$ cat src/rtl/ifu_pfq.sv
`timescale 1ns/1ps
`default_nettype none
// ============================================================================
// Module   : ifu_pfq
// Brief    : Instruction prefetch queue. Keeps up to OUTSTD word fetches in
//            flight, buffers words in a DEPTH-entry FIFO and realigns 16/32-bit
//            instructions. Optional counters: define IFU_PFQ_PERF_EN.
// Revision : 1.0 - initial release
// ============================================================================
module ifu_pfq #(
    parameter int ADDR_W = 32,
    parameter int DEPTH  = 4,
    parameter int OUTSTD = 2
) (
    input  logic              clk,
    input  logic              rstn,
    input  logic              c_ext,
    input  logic              jump,
    input  logic [ADDR_W-1:0] jump_addr,
    input  logic              pop,
    output logic              out_valid,
    output logic [ADDR_W-1:0] out_pc,
    output logic [31:0]       out_inst,
    output logic              out_len4,
    output logic [1:0]        out_bad,
    output logic [ADDR_W-1:0] out_badaddr,
    output logic              imem_req,
    output logic [ADDR_W-1:0] imem_addr,
    input  logic              imem_busy,
    input  logic              imem_rvalid,
    input  logic [31:0]       imem_rdata,
    input  logic [1:0]        imem_bad
`ifdef IFU_PFQ_PERF_EN
    ,
    output logic [31:0]       perf_starve,
    output logic [31:0]       perf_flush
`endif
);

    localparam int PTR_W    = $clog2(DEPTH);
    localparam int CNT_W    = $clog2(DEPTH + 1);
    localparam int IFL_W    = $clog2(OUTSTD + 1);
    localparam int DROP_W   = $clog2(OUTSTD * DEPTH + 1);
    localparam int DROP_MAX = (1 << DROP_W) - 1;

    logic [31:0]       r_data [DEPTH];
    logic [1:0]        r_bad  [DEPTH];
    logic [PTR_W-1:0]  r_rd;
    logic [PTR_W-1:0]  r_wr;
    logic [CNT_W-1:0]  r_count;
    logic [IFL_W-1:0]  r_inflight;
    logic [DROP_W-1:0] r_drop;
    logic [ADDR_W-1:0] r_fetch;
    logic [ADDR_W-1:0] r_pc;
    logic              r_off;

    logic [PTR_W-1:0]  w_nxt;
    logic [31:0]       w_head;
    logic [31:0]       w_next;
    logic [15:0]       w_parcel;
    logic              w_is16;
    logic              w_need2;
    logic              w_head_bad;
    logic              w_next_bad;
    logic              w_valid;
    logic [ADDR_W-1:0] w_next_addr;
    logic [31:0]       w_occ;
    logic              w_accept;
    logic              w_live_rsp;
    logic              w_any_rsp;
    logic              w_push;
    logic              w_adv;
    logic [1:0]        w_pos;
    logic              w_free;
    logic [31:0]       w_drop_sum;
    logic [DROP_W-1:0] w_drop_jump;

    // Head decode: the parcel offset picks the halfword the instruction starts in
    assign w_nxt       = r_rd + PTR_W'(1);
    assign w_head      = r_data[r_rd];
    assign w_next      = r_data[w_nxt];
    assign w_parcel    = r_off ? w_head[31:16] : w_head[15:0];
    assign w_is16      = c_ext && (w_parcel[1:0] != 2'b11);
    assign w_need2     = !w_is16 && r_off;
    assign w_head_bad  = (r_count != '0) && (r_bad[r_rd] != 2'b00);
    assign w_next_bad  = w_need2 && (r_count >= CNT_W'(2)) && (r_bad[w_nxt] != 2'b00);
    assign w_valid     = (r_count != '0) &&
                         (w_head_bad || !w_need2 || (r_count >= CNT_W'(2)));
    assign w_next_addr = {r_pc[ADDR_W-1:2], 2'b00} + ADDR_W'(4);

    assign out_valid = w_valid;
    assign out_pc    = r_pc;

    always_comb begin
        out_inst    = 32'h0;
        out_len4    = 1'b0;
        out_bad     = 2'b00;
        out_badaddr = '0;
        if (w_valid) begin
            out_len4 = !w_is16;
            if (w_is16)
                out_inst = {16'h0, w_parcel};
            else if (r_off)
                out_inst = {w_next[15:0], w_head[31:16]};
            else
                out_inst = w_head;
            if (w_head_bad) begin
                out_bad     = r_bad[r_rd];
                out_badaddr = r_pc;
            end else if (w_next_bad) begin
                out_bad     = r_bad[w_nxt];
                out_badaddr = w_next_addr;
            end
        end
    end

    // Requests are capped so every live response is guaranteed a FIFO slot
    assign w_occ     = 32'(r_count) + 32'(r_inflight);
    assign imem_req  = rstn && !jump && (r_inflight < IFL_W'(OUTSTD)) && (w_occ < 32'(DEPTH));
    assign imem_addr = r_fetch;
    assign w_accept  = imem_req && !imem_busy;

    assign w_live_rsp = imem_rvalid && (r_drop == '0) && (r_inflight != '0);
    assign w_any_rsp  = imem_rvalid && ((r_drop != '0) || (r_inflight != '0));
    assign w_push     = w_live_rsp && !jump;

    // A faulting instruction is never consumed, which keeps the fault on display
    assign w_adv  = pop && w_valid && !w_head_bad && !w_next_bad && !jump;
    assign w_pos  = {1'b0, r_off} + (w_is16 ? 2'd1 : 2'd2);
    assign w_free = w_adv && w_pos[1];

    // Live requests at a redirect become stale and join the drop count
    assign w_drop_sum  = 32'(r_drop) + 32'(r_inflight) - 32'(w_any_rsp);
    assign w_drop_jump = (w_drop_sum > 32'(DROP_MAX)) ? DROP_W'(DROP_MAX) : DROP_W'(w_drop_sum);

    always_ff @(posedge clk or negedge rstn) begin
        if (!rstn) begin
            r_rd       <= '0;
            r_wr       <= '0;
            r_count    <= '0;
            r_inflight <= '0;
            r_drop     <= '0;
            r_fetch    <= '0;
            r_pc       <= '0;
            r_off      <= 1'b0;
        end else if (jump) begin
            r_rd       <= '0;
            r_wr       <= '0;
            r_count    <= '0;
            r_inflight <= '0;
            r_drop     <= w_drop_jump;
            r_fetch    <= jump_addr & ~ADDR_W'(3);
            r_pc       <= jump_addr & ~ADDR_W'(1);
            r_off      <= jump_addr[1];
        end else begin
            if (w_accept)
                r_fetch <= r_fetch + ADDR_W'(4);
            if (w_push)
                r_wr <= r_wr + PTR_W'(1);
            if (w_free)
                r_rd <= r_rd + PTR_W'(1);
            r_count    <= r_count + CNT_W'(w_push) - CNT_W'(w_free);
            r_inflight <= r_inflight + IFL_W'(w_accept) - IFL_W'(w_live_rsp);
            if (imem_rvalid && (r_drop != '0))
                r_drop <= r_drop - DROP_W'(1);
            if (w_adv) begin
                r_pc  <= r_pc + (w_is16 ? ADDR_W'(2) : ADDR_W'(4));
                r_off <= w_pos[0];
            end
        end
    end

    always_ff @(posedge clk) begin
        if (w_push) begin
            r_data[r_wr] <= imem_rdata;
            r_bad[r_wr]  <= imem_bad;
        end
    end

`ifdef IFU_PFQ_PERF_EN
    logic [31:0] r_perf_starve;
    logic [31:0] r_perf_flush;

    always_ff @(posedge clk or negedge rstn) begin
        if (!rstn) begin
            r_perf_starve <= 32'h0;
            r_perf_flush  <= 32'h0;
        end else begin
            if (!w_valid && !jump && (r_perf_starve != 32'hFFFF_FFFF))
                r_perf_starve <= r_perf_starve + 32'd1;
            if (imem_rvalid && ((r_drop != '0) || (jump && r_inflight != '0)) &&
                (r_perf_flush != 32'hFFFF_FFFF))
                r_perf_flush <= r_perf_flush + 32'd1;
        end
    end

    assign perf_starve = r_perf_starve;
    assign perf_flush  = r_perf_flush;
`endif

endmodule
`default_nettype wire
$ cat config.mk
export PLATFORM = ihp-sg13g2
export DESIGN_NAME = ifu_pfq
export DESIGN_NICKNAME = d
export VERILOG_FILES = /design/src/rtl/ifu_pfq.sv
export SDC_FILE = /design/constraint.sdc
export NUM_CORES = 1
export LEC_CHECK = 0
export ABC_CLOCK_PERIOD_IN_PS = 1610
export BUFFER_PORTS_ARGS = -buffer_cell sg13g2_buf_2
export CAP_MARGIN = 5
export CORE_ASPECT_RATIO = 0.7
export CORE_UTILIZATION = 53
export DETAILED_ROUTE_END_ITERATION = 6
export MAX_ROUTING_LAYER = Metal4
export PLACE_DENSITY = 0.79
export SYNTH_ARGS = -nofsm -noshare
export SYNTH_HDL_FRONTEND = slang
export SYNTH_SLANG_ARGS = --single-unit
export TNS_END_PERCENT = 20
$ cat constraint.sdc
create_clock -name clk -period 1.61 [get_ports clk]
set_input_delay 0.322 -clock clk [delete_from_list [all_inputs] [get_ports clk]]
set_output_delay 0.322 -clock clk [all_outputs]
set_load 0.01 [all_outputs]
==> impl_metrics.json, run 1 <==
{
  "worstMarginPinSlew_ns": 0.2772,
  "synth-compound-area-share_pct": 6.421,
  "fin_ws_ns": -0.4902,
  "violations": "setup timing",
  "cts_buffers": 32,
  "synth_comb_area_leader": "multiplexers",
  "die_height_um": 208.9,
  "synth-xor-area-share_pct": 3.425,
  "hp-start": "jump_addr[13]",
  "num_rows": 45,
  "drt_iter0_drc": 588,
  "area_delta_synth_final_pct": 27.54,
  "grt_first_pass_wirelength_mm": 82.49,
  "grt-ovfl-total": 0,
  "synthCells": 1226,
  "cts.path.max_buffers": 3,
  "post-route-period-util_pct": 130.5,
  "grt_max_degree": 9,
  "grtUsageTotal_pct": 16.28,
  "crit_type": "flip-flop to output pin",
  "placed_cell_area_um2": 26970,
  "finalNonFillerCells": 1751,
  "yosys_warnings": 1,
  "startpoint": "r_rd[0]",
  "place_ws_ns": -0.2339,
  "antenna_found_initial": 0,
  "grt_pass1_vias": 11242,
  "vdd_drop_max_uv": 6829,
  "cts_hold_buf": 0,
  "clk_latency_ns": 0.31,
  "die_x_um": 283.4,
  "cpMaxStageDelayCell": "dfrbpq_2",
  "maxCapViolations": 0,
  "drv_fanout": 0,
  "maxSlewViolCount": 0,
  "rsz0062_at_grt": "yes",
  "dp_cells": 1703,
  "antenna_cells": 0,
  "dp_hpwl_mm": 43.80,
  "route.vias.total": 10752,
  "relSlewSlack_pct": 88.95,
  "crit_chain": "buf_2, mux2_1, mux4_1, a21o_1, nand3_1, a21oi_2, buf_8, buf_16, buf_16, nor3_2, buf_2",
  "drtAntennaViolNets": 0,
  "synth_cell_types": 38,
  "portBuffers": 200,
  "leakage_nw": 1029,
  "power_per_cell_area_nw_per_um2": 446.5,
  "slowest_delay_ns": 0.24,
  "setup_viol": 103,
  "crit_required_ns": 1.29,
  "drc": 0,
  "fin_util_pct": 69.27,
  "drt_wl_total_mm": 55.35,
  "final_hold_viol_count": 0,
  "core_um2": 42130,
  "dr.max_layer_used": "Metal4",
  "wl_per_cell_um": 31.61,
  "period_minus_slack_ns": 2.100,
  "yosys.area_share.simple_pct": 17.69,
  "wl_metal3_mm": 27.07,
  "dr_wl_metal4_mm": 1.530,
  "start_util_pct": 54.32,
  "clkTransAtPathRegs_ns": 0.03,
  "seq_area_frac_synth_pct": 45.17,
  "gp_congestion": 0.6640,
  "clockRootBuffer": "buf_8",
  "cp.arrival_ns": 1.78,
  "io_pins": 206,
  "nWellTaps": 0,
  "synth_mux_area_share_pct": 21.09,
  "fill_cells": 1847,
  "cts_tree": "done",
  "htree_levels": 2,
  "num-nets-final": 1824,
  "r2r-start": "r_rd[0]",
  "fin_area_um2": 29180,
  "wl_metal2_mm": 26.74,
  "hold_class": "primary input to flip-flop",
  "clock-sinks": 211,
  "timing.fmax_mhz": 476.1,
  "crit_fanout": 7,
  "syn_area_um2": 22880,
  "fin_skew_ns": 0.008587,
  "drive_above_1_share_pct": 23.13,
  "ys_ff_latch": 211,
  "cp-start-kind": "flip-flop",
  "avgSynthCellArea_um2": 18.66,
  "drtPass1Iterations": 5,
  "drt-vias-per-instance": 6.140,
  "dieArea_um2": 59180,
  "endpoint_kind": "output pin",
  "status": "finished, violations left",
  "holdWs_ns": 0.2285
}
## layer usage
layer	up-vias	global-route usage, %
Metal5	-	-
Metal4	0	0.1226
Metal3	285	21.23
Metal2	5005	26.16
Metal1	5462	-
## where the power goes
group | switching [mW] | total, mW | internal [mW]
logic | 0.670 | 1.17 | 0.503
registers | 0.149 | 7.49 | 7.34
clock network | 1.54 | 4.37 | 2.83
total | 2.36 | 13.0 | 10.7
## synthesized netlist by cell type
cell type / n / area [µm²]
buf_2: 35 / 317.5
nor2_1: 92 / 667.7
a221oi_1: 6 / 87.09
xor2_1: 29 / 420.9
buf_8: 2 / 47.17
a21o_1: 16 / 203.2
nor3_1: 33 / 299.4
inv_1: 29 / 157.9
dfrbpq_1: 211 / 10340
buf_4: 20 / 290.3
buf_1: 69 / 500.8
mux4_1: 50 / 1905
nand3_1: 47 / 426.4
nand2b_1: 13 / 117.9
buf_16: 2 / 90.72
and3_1: 12 / 152.4
nor4_2: 4 / 87.09
nor4_1: 9 / 97.98
tielo: 1 / 7.258
o21ai_1: 47 / 426.4
nor2_2: 1 / 10.89
a21oi_2: 2 / 29.03
nand2_2: 1 / 10.89
and2_1: 20 / 181.4
and4_1: 13 / 188.7
or3_1: 14 / 177.8
nor3_2: 1 / 16.33
a21oi_1: 69 / 626.0
xnor2_1: 25 / 362.9
nand3b_1: 5 / 63.50
mux2_1: 161 / 2921
or2_1: 11 / 99.79
nand2_1: 81 / 587.9
or4_1: 6 / 87.09
a22oi_1: 9 / 97.64
nand4_1: 32 / 348.4
nor2b_1: 47 / 426.4
tiehi: 1 / 7.258
## flip-flops by register name, indices dropped and copies added (netlist names)
| signal | count |
|---|---|
| r_bad | 8 |
| r_drop | 4 |
| imem_addr | 30 |
| r_data | 128 |
| r_off | 1 |
| r_wr | 2 |
| r_rd | 2 |
| r_inflight | 2 |
| out_pc | 31 |
| r_count | 3 |
## placed cells by master (no fill, tap or decap), types with 45 or more instances in the layout
| cell type | count |
|---|---|
| buf_1 | 194 |
| dfrbpq_1 | 209 |
| tiehi | 136 |
| mux2_1 | 161 |
| nand2_1 | 79 |
| mux4_1 | 50 |
| o21ai_1 | 47 |
| a21oi_1 | 64 |
| buf_2 | 240 |
| nand3_1 | 47 |
| nor2b_1 | 45 |
| nor2_1 | 55 |
## stage by stage
step                      power (mW)  TNS, ns
after global placement         8.629   -9.481
after floorplan                8.199  -0.9564
final                          13.03   -33.84
after global routing           13.34   -44.15
after detailed placement       8.666   -14.68
after CTS                      13.01   -32.78
## timing repair
action                     CTS  global route
setup buffers                7             7
resized for setup           71            34
pin swaps                   34            29
cloned                       0             0
setup endpoints to repair  105           113
## final cells by class
cell class                 count  area [µm²]  share of cell area (%)
clock buffer                  34        1433                   4.911
inverter                      29       163.3                  0.5595
multi-input combinational    856       11470                   39.30
sequential                   211       10340                   35.43
tie                          140        1016                   3.482
timing repair buffer         481        4763                   16.32
## critical path, delay by kind of cell, from the launching register on
kind / cells / cell delay [ns]
DFF: 1 / 0.24
muxes: 2 / 0.39
buffers and inverters: 5 / 0.46
and+or+nand+nor: 2 / 0.16
AOI/OAI and AO/OA: 2 / 0.21
## cells by family after synthesis
group           count (synthesis)
compound gates                149
flops                         211
simple gates                  442
buf+inv                       157
mux                           211
xor+xnor                       54
other cells                     2
## worst paths after layout
path                            endpoint  slack, ns  cells after the start
max                         out_inst[25]      -0.49                     11
min                        imem_addr[13]       0.23                      3
max reg2reg                   out_pc[14]      -0.20                     11
min reg2reg                r_data[3][26]       0.32                      1
max in group asynchronous   imem_addr[3]       0.48                      5
min in group asynchronous     out_pc[13]       0.56                      3
No activity file was read; power rests on OpenSTA's default activity.
==> run 2, diff against run 1 <==
==> constraint.sdc (replaced) <==
create_clock -name clk -period 1.61 [get_ports clk]
set_input_delay 0.161 -clock clk [delete_from_list [all_inputs] [get_ports clk]]
set_output_delay 0.161 -clock clk [all_outputs]
set_load 0.01 [all_outputs]
==> run 2 against run 1 <==
- the run still ends with setup timing unresolved
- sequential cell count unchanged
- final cell count shrank 2.4%
- register-to-register slack improved by 0.02 ns
- core utilization down 1.3 points
- fmax increased by 6.5%
- combinational power about the same
- critical path depth increased by 1
- first-iteration DRC count fell by 0.34%
- clock skew about the same
- via count shrank 1.5%
==> impl_metrics.json, run 2 (synthesized netlist as in run 1, its figures left out) <==
{
  "total_power_mw": 13.00,
  "rsz0062_at_grt": "yes",
  "clk_latency_ns": 0.30,
  "cp-start-kind": "flip-flop",
  "grt_first_pass_wirelength_mm": 81.54,
  "r2r-start": "r_rd[0]",
  "status": "finished, violations left",
  "fin_skew_ns": 0.008922,
  "final_cell_mix": "buf_2 (239), dfrbpq_1 (209), buf_1 (163), mux2_1 (160), tiehi (136)",
  "antenna_cells": 0,
  "timing.fmax_mhz": 506.9,
  "dieArea_um2": 59180,
  "nWellTaps": 0,
  "cts.path.max_buffers": 3,
  "portBuffers": 200,
  "crit_type": "flip-flop to output pin",
  "dp_hpwl_mm": 43.40,
  "hold_class": "primary input to flip-flop",
  "top_register": "r_data",
  "largest_reg_flops": 128,
  "maxSlewViolCount": 0,
  "hp-start": "jump_addr[16]",
  "final_hold_viol_count": 0,
  "drc": 0,
  "vdd_drop_max_uv": 11160,
  "num-nets-final": 1782,
  "maxCapViolations": 0,
  "post-route-period-util_pct": 122.5,
  "core_um2": 42130,
  "grt_pass1_vias": 10934,
  "drt_wl_total_mm": 55.09,
  "antenna_found_initial": 0,
  "crit_required_ns": 1.45,
  "drtPass1Iterations": 4,
  "die_x_um": 283.4,
  "drt_iter0_drc": 586,
  "violations": "setup timing",
  "drtAntennaViolNets": 0,
  "period_minus_slack_ns": 1.973,
  "num_rows": 45,
  "grt_max_degree": 9,
  "htree_levels": 2,
  "drv_fanout": 0,
  "drt-vias-per-instance": 6.199,
  "grtUsageTotal_pct": 16.21,
  "leakage_nw": 1049,
  "wl_per_cell_um": 32.23,
  "route.vias.total": 10594,
  "area_delta_synth_final_pct": 25.22,
  "io_pins": 206,
  "layout_commonest_cell": "buf_2",
  "cts_tree": "done",
  "power_per_cell_area_nw_per_um2": 453.8,
  "gp_congestion": 0.6695,
  "relSlewSlack_pct": 85.83,
  "start_util_pct": 54.32,
  "setup_viol": 103,
  "cts_buffers": 32,
  "fin_ws_ns": -0.3627,
  "clock-sinks": 211,
  "cp.arrival_ns": 1.81,
  "worstMarginPinSlew_ns": 0.3554,
  "holdWs_ns": 0.07368,
  "clkTransAtPathRegs_ns": 0.03,
  "die_height_um": 208.9,
  "grt-ovfl-total": 0,
  "drive_above_1_share_pct": 22.47,
  "startpoint": "r_rd[0]",
  "endpoint_kind": "output pin",
  "clockRootBuffer": "buf_8",
  "crit_fanout": 7
}
[run 2: through the flow]
stage	utilization [%]	std cells	setup TNS (ns)	cell area, µm²	worst slack (ns)
after floorplan	-	1364	0	23880	0.003188
after global placement	62.55	1654	-0.4150	26350	-0.03614
after detailed placement	62.57	1655	-26.33	26360	-0.3736
after CTS	67.27	1697	-20.09	28340	-0.2978
after global routing	68.01	1709	-34.38	28650	-0.4699
final	68.01	1709	-20.78	28650	-0.3627
[run 2: worst paths after layout]
check / endpoint / slack (ns) / cells past startpoint
worst max-delay path: out_badaddr[26] / -0.36 / 12
worst min-delay path: imem_addr[16] / 0.07 / 3
worst max register to register: out_pc[1] / -0.18 / 10
worst min register to register: r_data[1][18] / 0.32 / 1
max in group asynchronous: imem_addr[24] / 0.46 / 5
min in group asynchronous: out_pc[29] / 0.37 / 2
[run 2: cell type report]
| class | instances | area, µm² |
|---|---|---|
| clock buffer | 34 | 1433 |
| multi-input combinational | 856 | 11440 |
| sequential | 211 | 10340 |
| inverter | 29 | 159.7 |
| fill | 1912 | 13480 |
| tie | 140 | 1016 |
| timing repair buffer | 439 | 4267 |
[run 2: layer usage]
layer   up-vias  GRT usage, %  routed length, µm
Metal5        -             -                  0
Metal4        0       0.03607               1516
Metal3      284         20.88              26660
Metal2     4916         26.46              26910
Metal1     5394             -                  -
[run 2: power breakdown]
| group | internal [mW] | total [mW] | switching (mW) |
|---|---|---|---|
| combinational | 0.493 | 1.16 | 0.664 |
| sequential | 7.34 | 7.50 | 0.154 |
| clock | 2.83 | 4.35 | 1.52 |
| total | 10.7 | 13.0 | 2.34 |
[run 2: worst max-delay path, stage by stage, from the launching register on]
cell and delay (ns):
dfrbpq_2 0.19, buf_2 0.09, buf_8 0.08, mux4_1 0.25
o21ai_1 0.11, buf_2 0.12, and2_2 0.18, buf_1 0.11
buf_1 0.07, nand2_1 0.05, xor2_1 0.10, nor2_1 0.06
buf_2 0.09
[run 2: timing repair]
action	4_1_cts	5_1_grt
pin swaps	37	31
hold buffers	0	0
endpoints found under the setup margin	104	141
cloned	0	0
setup buffers	8	12
resized for setup	81	36
==> run 3, diff against run 2 <==
Settings changed: CELL_PAD_IN_SITES_DETAIL_PLACEMENT set to 0, CELL_PAD_IN_SITES_GLOBAL_PLACEMENT set to 1, CORE_UTILIZATION 53 to 43, PLACE_DENSITY 0.79 to unset, PLACE_DENSITY_LB_ADDON set to 0.1.
==> run 3 against run 2 <==
- the run still ends with setup timing unresolved
- worst hold slack lost 0.039 ns
- clock power grew 2%
- die area grew 20%
- global-route usage shrank 2.1 points
- sequential share of layout area shrank 0.27 points
- combinational power is essentially flat
- sequential power is essentially flat
- non-clock buffer count grew 15
- setup slack gained 0.045 ns
- first-iteration DRC count shrank 46%
- sequential cell count is the same
- total power grew 0.64%
- highest routed layer unchanged
==> impl_metrics.json, run 3 (synthesized netlist as in run 1, its figures left out) <==
{
  "period_minus_slack_ns": 1.927,
  "power_per_cell_area_nw_per_um2": 453.3,
  "core_um2": 51980,
  "cts_buffers": 32,
  "cp-start-kind": "flip-flop",
  "relSlewSlack_pct": 89.03,
  "crit_chain": "buf_8, mux4_1, o21ai_1, buf_2, and2_2, buf_1, nand4_1, xor2_1, nor2_1, buf_2",
  "num_rows": 50,
  "clkTransAtPathRegs_ns": 0.03,
  "die_x_um": 310.7,
  "vdd_drop_max_uv": 10390,
  "cp.arrival_ns": 1.77,
  "area_delta_synth_final_pct": 26.17,
  "gp_congestion": 0.6616,
  "dieArea_um2": 70850,
  "crit_top_cell": "buf_2",
  "final_hold_viol_count": 0,
  "antenna_cells": 0,
  "nWellTaps": 0,
  "leakage_nw": 1620,
  "timing.fmax_mhz": 518.8,
  "largest_reg_flops": 128,
  "finalNonFillerCells": 1724,
  "setup_tns_ns": -18.12,
  "crit_required_ns": 1.45,
  "drv_fanout": 0,
  "drt_wl_total_mm": 56.09,
  "cts.path.max_buffers": 3,
  "hp-start": "jump",
  "crit_type": "flip-flop to output pin",
  "maxCapViolations": 0,
  "place_ws_ns": -0.1483,
  "drt_iter0_drc": 315,
  "grt-ovfl-total": 0,
  "num-nets-final": 1797,
  "critPathTopFamily": "buffers and inverters",
  "layout_commonest_cell": "buf_2",
  "grt_max_degree": 9,
  "dp_cells": 1673,
  "drt-vias-per-instance": 5.885,
  "startpoint": "r_rd[0]",
  "path_buf_inv": 4,
  "holdWs_ns": 0.03499,
  "fin_util_pct": 55.54,
  "io_pins": 206,
  "drtAntennaViolNets": 0,
  "htree_levels": 2,
  "clock-sinks": 211,
  "drc": 0,
  "antenna_found_initial": 0,
  "fill_cells": 2841,
  "cts_tree": "done",
  "grt_first_pass_wirelength_mm": 83.06,
  "status": "finished, violations left",
  "grtUsageTotal_pct": 14.09,
  "portBuffers": 200,
  "cpMaxStageDelayCell": "mux4_1",
  "slowest_delay_ns": 0.26,
  "drtPass1Iterations": 4,
  "post-route-period-util_pct": 119.7,
  "setup_viol": 103,
  "grt_pass1_vias": 11189,
  "rsz0062_at_grt": "yes",
  "maxSlewViolCount": 0,
  "clk_latency_ns": 0.31,
  "fin_ws_ns": -0.3174,
  "hold_class": "primary input to flip-flop",
  "start_util_pct": 44.02,
  "wl_per_cell_um": 32.54,
  "top_register": "r_data",
  "violations": "setup timing",
  "clockRootBuffer": "buf_8",
  "endpoint_kind": "output pin",
  "fin_skew_ns": 0.01307,
  "route.vias.total": 10145,
  "dp_hpwl_mm": 45.77,
  "die_height_um": 228.0,
  "r2r-start": "r_rd[0]",
  "drive_above_1_share_pct": 23.32,
  "crit_fanout": 4,
  "worstMarginPinSlew_ns": 0.2751,
  "final_cell_mix": "buf_2 (246), dfrbpq_1 (209), buf_1 (162), mux2_1 (161), tiehi (136)"
}
run 3: cell count changes in the layout (fill, tap and decap cells not counted), moves of 3 or more:
| cell | previous run | this run |
|---|---|---|
| buf_16 | 36 | 33 |
| nor2_1 | 66 | 69 |
| nor2_2 | 27 | 24 |
| buf_2 | 239 | 246 |
| buf_8 | 23 | 35 |
run 3: layout make-up:
cell class	count	area, µm²	area share, %
Timing Repair Buffer	454	4471	15.49
Clock buffer	34	1433	4.965
Multi-Input combinational cell	856	11450	39.66
Sequential cell	211	10340	35.82
Inverter	29	159.7	0.5530
Tie cell	140	1016	3.519
run 3: stage by stage:
step | total power [mW] | area [µm²]
after global placement | 8.665 | 26620
after global routing | 13.44 | 28870
final | 13.09 | 28870
after detailed placement | 8.679 | 26620
after floorplan | 8.194 | 23880
after CTS | 13.09 | 28640
run 3: path summary, 6_finish.rpt:
path / cells past startpoint / slack [ns] / endpoint
max in group asynchronous: 5 / 0.49 / imem_addr[15]
min in group asynchronous: 2 / 0.29 / out_pc[11]
worst max register to register: 12 / -0.14 / out_pc[19]
worst min-delay path: 2 / 0.03 / r_inflight[0]
worst min register to register: 1 / 0.32 / r_data[0][18]
worst max-delay path: 10 / -0.32 / out_badaddr[10]
run 3: where the power goes:
group	total, mW	internal [mW]	switching (mW)
Combinational	1.17	0.503	0.671
Clock	4.43	2.83	1.60
Sequential	7.49	7.34	0.144
Total	13.1	10.7	2.41
run 3: timing repair:
action,in CTS,in global routing
endpoints found under the setup margin,102,120
setup buffers,12,5
resized for setup,87,26
pin swaps,48,14
hold buffers,0,0
run 3: layer usage:
| layer | share of wire, % | GRT usage [%] | wire length (µm) |
|---|---|---|---|
| Metal2 | 46 | 20.62 | 25560 |
| Metal3 | 54 | 19.95 | 30120 |
| Metal4 | 0.73 | 0 | 409 |
| Metal5 | 0 | - | 0 |
